<file path="src/rtl/collmask_cfg_ctrl.sv">
`timescale 1ns/1ps
`default_nettype none
// ============================================================================
// Module   : collmask_cfg_ctrl
// Brief    : Shadow-buffered collision-mask loader with atomic quiesce/settle swap.
//            Optional byte readback of the active mask under COLLMASK_RDBK_EN.
// Revision : 1.0
// ============================================================================
module collmask_cfg_ctrl #(
    parameter int MASK_W      = 168,
    parameter int BUS_W       = 8,
    parameter int QUIESCE_CYC = 2,
    parameter int SETTLE_CYC  = 4
) (
    input  logic              clk,
    input  logic              rst,
    input  logic              wr_en,
    input  logic [4:0]        wr_addr,
    input  logic [BUS_W-1:0]  wr_data,
    input  logic              commit,
    input  logic [2:0]        drifttime,
    output logic [MASK_W-1:0] collmask,
    output logic              trig_stop,
    output logic              busy,
    output logic              done,
    output logic [2:0]        err,
    input  logic              err_clr
`ifdef COLLMASK_RDBK_EN
    ,
    input  logic [4:0]        rd_addr,
    output logic [BUS_W-1:0]  rd_data
`endif
);

    localparam int                 NBYTE     = MASK_W / BUS_W;
    localparam int                 c_CNT_W   = $clog2(QUIESCE_CYC + SETTLE_CYC + 8);
    localparam logic [4:0]         c_NBYTE_A = 5'(NBYTE);
    localparam logic [c_CNT_W-1:0] c_Q_LAST  = c_CNT_W'(QUIESCE_CYC - 1);
    localparam logic [c_CNT_W-1:0] c_S_LAST  = c_CNT_W'(SETTLE_CYC - 1);

    typedef enum logic [1:0] {
        S_IDLE    = 2'd0,
        S_QUIESCE = 2'd1,
        S_APPLY   = 2'd2,
        S_SETTLE  = 2'd3
    } state_t;

    state_t             r_state, w_state_nxt;
    logic [c_CNT_W-1:0] r_cnt, w_cnt_nxt;
    logic [2:0]         r_drift;
    logic               r_busy, w_busy_nxt;
    logic               r_done, w_done_nxt;
    logic               w_apply;
    logic [MASK_W-1:0]  r_collmask, r_shadow;
    logic [NBYTE-1:0]   r_bitmap, w_wr_bit;
    logic [2:0]         r_err, w_new_err;
    logic               w_idle, w_addr_ok, w_wr_ok, w_full, w_commit_ok, w_commit_bad;

    assign w_idle       = (r_state == S_IDLE);
    assign w_addr_ok    = (wr_addr < c_NBYTE_A);
    assign w_wr_ok      = wr_en & w_idle & w_addr_ok;
    assign w_wr_bit     = w_wr_ok ? (NBYTE'(1) << wr_addr) : '0;
    // A same-cycle write counts toward completeness of the shadow.
    assign w_full       = &(r_bitmap | w_wr_bit);
    assign w_commit_ok  = w_idle & commit & w_full;
    assign w_commit_bad = w_idle & commit & ~w_full;
    assign w_new_err    = {w_commit_bad, wr_en & ~w_idle, wr_en & ~w_addr_ok};

    always_ff @(posedge clk) begin
        if (rst) begin
            r_state <= S_IDLE;
            r_cnt   <= '0;
            r_busy  <= 1'b0;
            r_done  <= 1'b0;
        end else begin
            r_state <= w_state_nxt;
            r_cnt   <= w_cnt_nxt;
            r_busy  <= w_busy_nxt;
            r_done  <= w_done_nxt;
        end
    end

    always_comb begin
        w_state_nxt = r_state;
        w_cnt_nxt   = r_cnt;
        w_done_nxt  = 1'b0;
        w_apply     = 1'b0;
        case (r_state)
            S_IDLE: begin
                if (w_commit_ok) begin
                    w_state_nxt = S_QUIESCE;
                    w_cnt_nxt   = '0;
                end
            end
            S_QUIESCE: begin
                if (r_cnt == c_Q_LAST) begin
                    w_state_nxt = S_APPLY;
                end else begin
                    w_cnt_nxt = r_cnt + c_CNT_W'(1);
                end
            end
            S_APPLY: begin
                w_apply     = 1'b1;
                w_state_nxt = S_SETTLE;
                w_cnt_nxt   = '0;
            end
            S_SETTLE: begin
                // Settle length scales with the drift time latched at commit.
                if (r_cnt == c_S_LAST + c_CNT_W'(r_drift)) begin
                    w_state_nxt = S_IDLE;
                    w_done_nxt  = 1'b1;
                end else begin
                    w_cnt_nxt = r_cnt + c_CNT_W'(1);
                end
            end
            default: w_state_nxt = S_IDLE;
        endcase
        w_busy_nxt = (w_state_nxt != S_IDLE);
    end

    always_ff @(posedge clk) begin
        if (rst) begin
            r_collmask <= '1;
            r_shadow   <= '1;
            r_bitmap   <= '0;
            r_drift    <= '0;
            r_err      <= '0;
        end else begin
            if (w_wr_ok) begin
                r_shadow[int'(wr_addr)*BUS_W +: BUS_W] <= wr_data;
            end
            if (w_commit_ok) begin
                r_drift <= drifttime;
            end
            if (w_apply) begin
                r_collmask <= r_shadow;
                r_bitmap   <= '0;
            end else begin
                r_bitmap <= r_bitmap | w_wr_bit;
            end
            // A fresh error outranks a simultaneous clear.
            r_err <= (err_clr ? 3'b000 : r_err) | w_new_err;
        end
    end

`ifdef COLLMASK_RDBK_EN
    logic [BUS_W-1:0] r_rd_data;

    always_ff @(posedge clk) begin
        if (rst) begin
            r_rd_data <= '0;
        end else if (rd_addr < c_NBYTE_A) begin
            r_rd_data <= r_collmask[int'(rd_addr)*BUS_W +: BUS_W];
        end else begin
            r_rd_data <= '0;
        end
    end

    assign rd_data = r_rd_data;
`else
    // Readback path absent in this build.
`endif

    assign collmask  = r_collmask;
    assign trig_stop = r_busy;
    assign busy      = r_busy;
    assign done      = r_done;
    assign err       = r_err;

endmodule
`default_nettype wire

</file>
<file path="config.mk">
export PLATFORM = asap7
export DESIGN_NAME = collmask_cfg_ctrl
export DESIGN_NICKNAME = d
export VERILOG_FILES = /design/src/rtl/collmask_cfg_ctrl.sv
export SDC_FILE = /design/constraint.sdc
export NUM_CORES = 1
export LEC_CHECK = 0
export CORE_UTILIZATION = 65
export CORNER = BC
export DETAILED_ROUTE_END_ITERATION = 7
export DONT_BUFFER_PORTS = 1
export HOLD_SLACK_MARGIN = 12.0
export PLACE_DENSITY = 0.9
export SYNTH_ARGS = -nofsm -noshare
export SYNTH_HDL_FRONTEND = slang
export SYNTH_SLANG_ARGS = --single-unit
</file>
<file path="constraint.sdc">
# times in ps, capacitances in fF
create_clock -name clk -period 580 [get_ports clk]
set_input_delay 116 -clock clk [delete_from_list [all_inputs] [get_ports clk]]
set_output_delay 116 -clock clk [all_outputs]
set_load 10 [all_outputs]
</file>
==> results.md, run 1 <==
- Post-synth top flop: DFFHQNx1
- Post_cts resized: 0
- Die ar.: 436 sq um
- WL/cell: 2.32 um
- Final setup margin: 165 ps
- Slew Limit Headroom: -40.2%
- Largest net degree at the start of global routing: 340
- Status: finished with violations
- Grt total ovfl: 0
- Min Tclk post-route: 415 ps
- Filler cells: 1,729
- Hold_buf cts: 0
- Total number of vias: 14,800
- # port buffers: 0
- Gr usage total: 12.2%
- Post-layout nets: 1,801
- Share of synthesized registers carrying an async set or reset: 0%
- Hold Path Class: flip-flop to flip-flop
- Max Cap Viol: 0
- R2r setup slk: 165 ps
- Router iterations before antenna repair: 6
- Final Cycle Share: 71.5%
- CP required: 640 ps
- Final ANT Viol Nets: 0
- RSZ-0062 raised after global routing: false
- Area Overhead vs Synth: 0.773%
- Violated checks: max-slew violations
- Aggregate routed wire length: 4.50 mm
- Netlist cell types: 35
- F_max: 2.41 GHz
- Clock skew: 4.49 ps
- Layout cell share with drive strength beyond 1: 13.3%
- Vias in the first global route: 13,300
- Core outline area: 351 sq um
- Clock Sinks: 371
- Element type at the critical path start: flip-flop
- Sequential-to-total area share from yosys stat: 46.7%
- Netlist Area Pre-Place: 232 sq um
- Post-Syn Instances: 1,884
- PD cells: 7200 mW/mm^2
- # setup viols final: 0
- Post-Syn Nets: 1,905
- Fin. max-slew vios: 184
- CTS clk-pin slew, worst paths: 12 ps
- H-tree depth: 2
- Area contributors post-synth: DFFHQNx1 (47%), AO21x1 (20%), NAND2x1 (9.9%), BUFx2 (4.6%), INVx1 (4.2%)
- CTS Buf Count: 41
- Worst Max-Slew Pin Slew: 449 ps
- Peak VDD IR: 2.00 mV
- Sequential cell area: 108 sq um
- #FFs+latches synth: 371
- Multi-input logic area: 102 sq um
- # IOs: 195
- Via density per instance: 7.65
- Final GP Congestion: 0.568
- CTS tree: done
- HPWL Detailed: 2.84 mm
- Root Driver: BUFx4
- Syn. warnings: 1
- Setup TNS: 0 ps
- CP max FO: 79
- Crit path DAT: 475 ps
- Synthesized area per cell: 0.123 sq um
- Drc violations: 0
- Skew-Pair Late Insertion Delay: 71 ps
- Row cnt: 69
- Post-CTS Setup Bufs: 0
- Crit end category: flip-flop
- Starting Density: 66.0%
- Synth area leader: DFFHQNx1
- P_leak: 149 nW
- Chip height: 20.9 um
- Place WS: 200 ps
- Share of the synthesized area in the top cell type: 46.7%
- ANT cells: 0
- Clock buffer depth: 3
- Die W: 20.9 um
- Worst Path Class, Setup: flip-flop to flip-flop
- DR iter-0 viols: 524
- Final hold violations: 0
- First-pass GRT wire length: 6.94 mm
-- cell type report --
cell class	count	area share, %
Timing Repair Buffer	6	0.275
Sequential cell	371	46.3
Inverter	225	4.22
Clock buffer	61	3.63
Multi-Input combinational cell	1135	43.8
Tap cell	138	1.72
-- flip-flops by register name, summed over array words and instances (netlist names), 2 cells and up --
| name | count |
|---|---|
| r_state | 2 |
| r_shadow | 168 |
| collmask | 168 |
| r_drift | 3 |
| r_bitmap | 21 |
| r_cnt | 4 |
| err | 3 |
-- stage by stage --
step | total power [mW] | hold WS (ps) | utilization (%) | instances | area, sq um
after CTS | 1.68 | 39.1 | 66.5 | 1936 | 234
after detailed placement | 1.04 | 38.6 | 64.1 | 1875 | 225
after global routing | 1.71 | 39.6 | 66.5 | 1936 | 234
after floorplan | 1.06 | 36.7 | - | 1884 | 232
after global placement | 1.04 | 38.0 | 64.1 | 1875 | 225
final | 1.68 | 39.0 | 66.5 | 1936 | 234
-- power by group --
part	switching (mW)	internal, mW	total, mW	leakage (nW)
clock network	0.321	0.353	0.674	6.95
registers	0.00395	0.971	0.975	47.5
logic	0.0210	0.0133	0.0344	94.6
-- Yosys cell counts, types with 2 or more instances --
cell type  number
AOI221x1        2
AND3x1         11
OA211x2         3
AND5x2          2
AND2x2         46
AOI22x1         2
OA21x2          9
AO21x1        523
OR3x1          70
NAND2x1       262
DFFHQNx1      371
BUFx2         147
BUFx3           2
OR2x2         103
NOR2x1         40
OR5x1           2
INVx1         225
NAND2x2         2
AO32x1          5
NAND3x1         2
AOI21x1        10
OR4x1           9
BUFx6f          4
OAI21x1        11
AND5x1          2
AND4x1         10
-- final timing paths --
path	startpoint	cells after the start	to
setup / recovery	r_state[1]	6	collmask[117]
hold reg to reg	r_bitmap[12]	1	r_bitmap[12]
hold / removal	r_bitmap[12]	1	r_bitmap[12]
setup reg to reg	r_state[1]	6	collmask[117]
-- cell families after synthesis --
group / after synthesis / synth area share [%]
AO/OA/AOI/OAI: 569 / 22.2
AND/OR/NAND/NOR: 564 / 21.8
buffers and inverters: 378 / 9.19
flip-flops: 371 / 46.7
XOR/XNOR: 2 / 0.138
-- critical path, cell delays in order (launching register included) --
cell and delay [ps]:
DFFHQNx1 47, BUFx3 35, INVx3 52, AND2x4 85, BUFx3 64, NAND2x1 19
AO21x1 15
-- layout by cell type (no fill, tap or decap), types with 15 or more instances in the layout --
cell type / count
AND2x2: 45
AO21x1: 523
BUFx2: 15
BUFx8: 36
DFFHQNx1: 370
INVx1: 224
NAND2x1: 262
NOR2x1: 40
OR2x2: 103
OR3x1: 70
-- layer usage --
metal  vias up  wire [um]  GRT usage, %
M1        5819          -             -
M2        7796       1670          29.0
M3        1020       2070          23.5
M4         178        596          4.54
M5           2        163          2.66
M6           2          0             0
M7           -          4             0
Power figures use the tool's default switching activity.
==> run 2, diff against run 1 <==
Settings changed: CORE_UTILIZATION 65 to 57, PLACE_DENSITY 0.9 to 0.84.
Clock period 580 ps to 380 ps, I/O delays scaled along.
==> results.md, run 2 (same netlist as run 1, synthesis figures left out) <==
- Number of cells on the critical path: 6 (unchanged)
- Worst Max-Slew Pin Slew: 532 ps (+83.0 ps)
- Crit path max-delay cell type: DFFHQNx1
- Sequential power share: 55.3% (-2.6 points)
- Post-layout nets: 1,832 (+1.7%)
- Worst path bufs/invs: 3 (unchanged)
- Gr usage total: 11.8% (-0.35 points)
- Fin. max-slew vios: 108 (-41%)
- Min Tclk post-route: 305 ps (-110 ps)
- Setup TNS: 0 ps (unchanged)
- Critical path's top delay family: buffers and inverters
- Violated checks: max-slew violations
- Worst setup endpoint: collmask[45]
- CTS Buf Count: 42 (+2.4%)
- # IOs: 195 (unchanged)
- Slew Limit Headroom: -66.1% (-26 points)
- Aggregate routed wire length: 4.87 mm (+8.2%)
- Final core utilization: 59.3% (-7.3 points)
- Crit path DAT: 367 ps (-108 ps)
- # setup viols final: 0 (unchanged)
- Layout cell share with drive strength beyond 1: 15.4% (+2.0 points)
- Status: finished with violations
- # port buffers: 0 (unchanged)
- WHS: 18.7 ps (-20.3 ps)
- Die W: 22.2 um (+6.1%)
- Largest net degree at the start of global routing: 340 (unchanged)
- Power share of the combinational group: 2.3% (+0.3 points)
- First-pass GRT wire length: 7.38 mm (+6.3%)
- Final Cycle Share: 80.3% (+8.8 points)
- Int Pwr: 2.13 mW (+60%)
- Starting Density: 57.8% (-8.3 points)
- Hold path start: wr_data[1]
- Skew-Pair Late Insertion Delay: 75 ps (+3 ps)
- Vias in the first global route: 13,700 (+2.8%)
- R2r worst-path depth: 6 (unchanged)
- Root Driver: BUFx4
- Clock skew: 4.96 ps (+0.469 ps)
- Clock buffer depth: 3 (unchanged)
- Sw Share: 20.6% (+0.053 points)
- Crit end category: flip-flop
- Total number of vias: 15,100 (+1.7%)
- Grt total ovfl: 0 (unchanged)
- Most common cell after layout, fill and taps aside: AO21x1
- DR iter-0 viols: 535 (+2.1%)
- R2r startpoint: r_state[1]
- PD cells: 11,300 mW/mm^2 (+57%)
- Final ANT Viol Nets: 0 (unchanged)
- CP cell instances: BUFx3, INVx3, AND2x4, BUFx6f, NAND2x1, AO21x1
- WL/cell: 2.45 um (+5.3%)
- Element type at the critical path start: flip-flop
- Peak VDD IR: 4.82 mV (+140%)
- Area Overhead vs Synth: 2.61%
- ANT cells: 0 (unchanged)
- P_sw: 0.553 mW (+60%)
- CTS tree: done
- Clk pwr share: 42.4% (+2.4 points)
- Worst Path Class, Setup: flip-flop to flip-flop
- Crit path launch: r_state[1]
- Final hold violations: 0 (unchanged)
- Chip height: 22.2 um (+6.1%)
- Router iterations before antenna repair: 4 (-2)
- Die ar.: 491 sq um (+13%)
- Via density per instance: 7.57 (-1.0%)
- Clock Sinks: 371 (unchanged)
- RSZ-0062 raised after global routing: false
- CP max FO: 39 (-51%)
- Final GP Congestion: 0.569 (+0.25%)
- F_max: 3.28 GHz (+36%)
- CP required: 442 ps (-199 ps)
- P_leak: 153 nW (+2.6%)
- Most frequent cells in the layout: AO21x1 (523), DFFHQNx1 (370), NAND2x1 (262)
- Row cnt: 74 (+7.2%)
- Slowest stage delay, CP: 54 ps (-31 ps)
- CTS clk-pin slew, worst paths: 12 ps (about the same)
- Hold Path Class: input pin to flip-flop
- Core outline area: 401 sq um (+14%)
- Reg-to-Reg End: collmask[45]
- Drc violations: 0 (unchanged)
- HPWL Detailed: 2.95 mm (+3.8%)
- R2r setup slk: 75 ps (-90 ps)
- H-tree depth: 2 (unchanged)
- Max Cap Viol: 0 (unchanged)
[run 2: cell count changes in the layout (fill, tap and decap cells not counted)]
cell,delta
BUFx6f,+1
BUFx3,+13
BUFx2,+24
BUFx12,+1
BUFx8,+4
[run 2: power by group through the flow]
| stage | Clock (mW) | Combinational, mW | Sequential, mW |
|---|---|---|---|
| 2_1_floorplan | 0 | 0.0817 | 1.54 |
| 3_3_place_gp | 0 | 0.0516 | 1.54 |
| 3_5_place_dp | 0 | 0.0525 | 1.54 |
| 4_1_cts | 1.15 | 0.0587 | 1.49 |
| 5_1_grt | 1.20 | 0.0630 | 1.49 |
| 6_report | 1.14 | 0.0607 | 1.49 |
[run 2: worst register-to-register path, stage delays in order (launching register included)]
cell	delay, ps
DFFHQNx1	54
BUFx3	37
INVx3	37
AND2x4	42
BUFx6f	79
NAND2x1	29
AO21x1	15
[run 2: through the flow]
stage	total power [mW]	instances	setup slack [ps]	instance area, sq um
after detailed placement	1.59	1899	74.5	227
after global placement	1.59	1899	77.4	227
after floorplan	1.62	1884	92.3	232
final	2.69	1989	74.9	238
after global routing	2.75	1989	72.0	238
after CTS	2.69	1985	79.1	238
[run 2: metal layers]
metal | up-vias | wire [um] | track usage, %
M7 | - | 0 | 0
M6 | 0 | 0 | 0
M5 | 0 | 166 | 2.45
M4 | 172 | 591 | 4.22
M3 | 948 | 2270 | 23.7
M2 | 8052 | 1840 | 27.5
M1 | 5893 | - | -
[run 2: what timing repair did]
item,CTS,global route
hold buffers,12,4
resized for setup,0,0
setup buffers,0,0
endpoints found under the hold margin,34,4
[run 2: final cells by class]
type,count,area (sq um)
tap,148,4.32
clock buffer,74,10.0
inverter,225,9.87
multi-input combinational,1135,102
sequential,371,108
timing repair buffer,36,3.09
fill,1987,163
[run 2: how the worst min path moves through the flow]
stage | end | cells past startpoint
after floorplan | r_bitmap[11] | 1
after global placement | r_bitmap[6] | 1
after detailed placement | r_bitmap[5] | 1
after CTS | err[0] | 2
after global routing | r_shadow[128] | 2
final | r_shadow[25] | 2
==> run 3, diff against run 2 <==
Settings changed: CORE_UTILIZATION 57 to 63, PLACE_DENSITY 0.84 to 0.87.
Clock period 380 ps to 300 ps, I/O delays scaled along.
==> results.md, run 3 (same netlist as run 1, synthesis figures left out) <==
- Clock Sinks: 371 (unchanged)
- Clock skew: 5.12 ps (+0.156 ps)
- Vias in the first global route: 13,800 (+0.72%)
- Skew-Pair Late Insertion Delay: 75 ps (about the same)
- Worst setup endpoint: busy
- Most frequent CP cell: AO21x1
- CP required: 374 ps (-68 ps)
- Final ANT Viol Nets: 0 (unchanged)
- Drc violations: 0 (unchanged)
- Peak VDD IR: 4.59 mV (-4.8%)
- # IOs: 195 (unchanged)
- Sequential power share: 54.6% (-0.7 points)
- HPWL Detailed: 2.98 mm (+0.80%)
- Reg-to-Reg End: busy
- Area Overhead vs Synth: 4.19%
- Clk pwr share: 42.0% (-0.4 points)
- Via density per instance: 7.59 (+0.23%)
- Fin. max-slew vios: 116 (+7.4%)
- DR iter-0 viols: 413 (-23%)
- Router iterations before antenna repair: 5 (+1)
- Post-layout nets: 1,867 (+1.9%)
- Hold Path Class: input pin to flip-flop
- P_sw: 0.731 mW (+32%)
- Crit path DAT: 497 ps (+130 ps)
- Final hold violations: 0 (unchanged)
- Final GP Congestion: 0.576 (+1.2%)
- P_leak: 157 nW (+3.0%)
- Int Pwr: 2.72 mW (+27%)
- Element type at the critical path start: flip-flop
- Worst Max-Slew Pin Slew: 621 ps (+89.7 ps)
- CP cell instances: BUFx3, INVx3, BUFx24, AO21x1, AND3x1, AO21x1
- Post_cts resized: 0 (unchanged)
- Place WS: 29.0 ps (-45.5 ps)
- WL/cell: 2.41 um (-1.6%)
- Chip height: 21.2 um (-4.4%)
- Worst path bufs/invs: 3 (unchanged)
- Most frequent cells in the layout: AO21x1 (523), DFFHQNx1 (370), NAND2x1 (262)
- Clock buffer depth: 3 (unchanged)
- Worst Path Class, Setup: flip-flop to flip-flop
- Min Tclk post-route: 423 ps (+117 ps)
- Total number of vias: 15,300 (+1.4%)
- Largest net degree at the start of global routing: 293 (-14%)
- # port buffers: 0 (unchanged)
- Hold_buf cts: 27 (+15)
- Root Driver: BUFx4
- Starting Density: 64.2% (+6.4 points)
- Power share of the combinational group: 3.5% (+1.2 points)
- Die ar.: 449 sq um (-8.7%)
- R2r startpoint: r_state[1]
- CTS tree: done
- Crit end category: flip-flop
- H-tree depth: 2 (unchanged)
- PD cells: 14,300 mW/mm^2 (+26%)
- Grt total ovfl: 0 (unchanged)
- Slowest stage delay, CP: 66 ps (+13 ps)
- Gr usage total: 12.7% (+0.84 points)
- Violated checks: max-slew violations, negative setup slack
- Aggregate routed wire length: 4.84 mm (-0.49%)
- R2r setup slk: -123 ps (-197 ps)
- CP max FO: 170 (+340%)
- Crit path launch: r_state[1]
- Core outline area: 361 sq um (-10%)
- F_max: 2.37 GHz (-28%)
- CTS Buf Count: 42 (unchanged)
- CTS clk-pin slew, worst paths: 12 ps (about the same)
- Row cnt: 70 (-5.4%)
- Layout cell share with drive strength beyond 1: 16.8% (+1.4 points)
- First-pass GRT wire length: 7.37 mm (-0.14%)
- ANT cells: 0 (unchanged)
- Crit path max-delay cell type: AO21x1
- # setup viols final: 116 (+116)
- R2r worst-path depth: 6 (unchanged)
- Max Cap Viol: 0 (unchanged)
- Status: finished with violations
- Die W: 21.2 um (-4.4%)
- Final setup margin: -123 ps (-197 ps)
- Most common cell after layout, fill and taps aside: AO21x1
- Final Cycle Share: 141% (+61 points)
- Slew Limit Headroom: -94.2% (-28 points)
- Post-CTS Setup Bufs: 0 (unchanged)
- Sw Share: 21.2% (+0.60 points)
- Number of cells on the critical path: 6 (unchanged)
- Setup TNS: -8343 ps (-8343 ps)
- Critical path's top delay family: compound AO/OA/AOI/OAI gates
- RSZ-0062 raised after global routing: false
- Filler cells: 1,726 (-13%)
- Tot Pwr: 3.45 mW (+28%)
==> run 3: cell count changes in the layout (fill, tap and decap cells not counted), sizes merged <==
cell | before | now
BUF | 110 | 141
==> run 3: layer usage <==
layer	routed length (um)	vias to the layer above	track usage, %
M7	0	-	0
M1	-	5959	-
M6	0	0	0
M4	606	202	3.68
M3	2270	1071	24.9
M2	1780	8042	30.2
M5	185	0	3.24
==> run 3: power groups by stage <==
stage / clock network (mW) / registers [mW] / logic (mW)
2_1_floorplan: 0 / 1.95 / 0.103
3_3_place_gp: 0 / 1.95 / 0.0646
3_5_place_dp: 0 / 1.95 / 0.0658
4_1_cts: 1.45 / 1.88 / 0.0899
5_1_grt: 1.51 / 1.88 / 0.125
6_report: 1.45 / 1.88 / 0.120
==> run 3: worst min path at each step <==
stage                       from             to  cells after the start  slack [ps]
floorplan           r_bitmap[11]   r_bitmap[11]                      1          37
global placement     r_bitmap[0]    r_bitmap[0]                      1          39
detailed placement  r_bitmap[20]   r_bitmap[20]                      1          39
CTS                          rst  r_shadow[167]                      1          12
global route          wr_addr[3]   r_bitmap[20]                      3          13
finish                wr_data[4]  r_shadow[156]                      2          18
==> run 3: cell type report <==
cell class	instances	area, sq um	share of cell area, %
Tap cell	140	4.08	1.69
Inverter	225	9.87	4.09
Clock buffer	70	9.96	4.12
Multi-Input combinational cell	1135	102	42.4
Timing Repair Buffer	71	7.04	2.92
Sequential cell	371	108	44.8
==> run 3: through the flow <==
stage	cell area [sq um]	hold WS (ps)	util, %	instances
2_1_floorplan	232	36.7	-	1884
3_3_place_gp	228	38.7	63.2	1905
3_5_place_dp	228	38.8	63.2	1905
4_1_cts	240	12.2	66.5	2002
5_1_grt	242	12.6	66.9	2012
6_report	242	17.5	66.9	2012
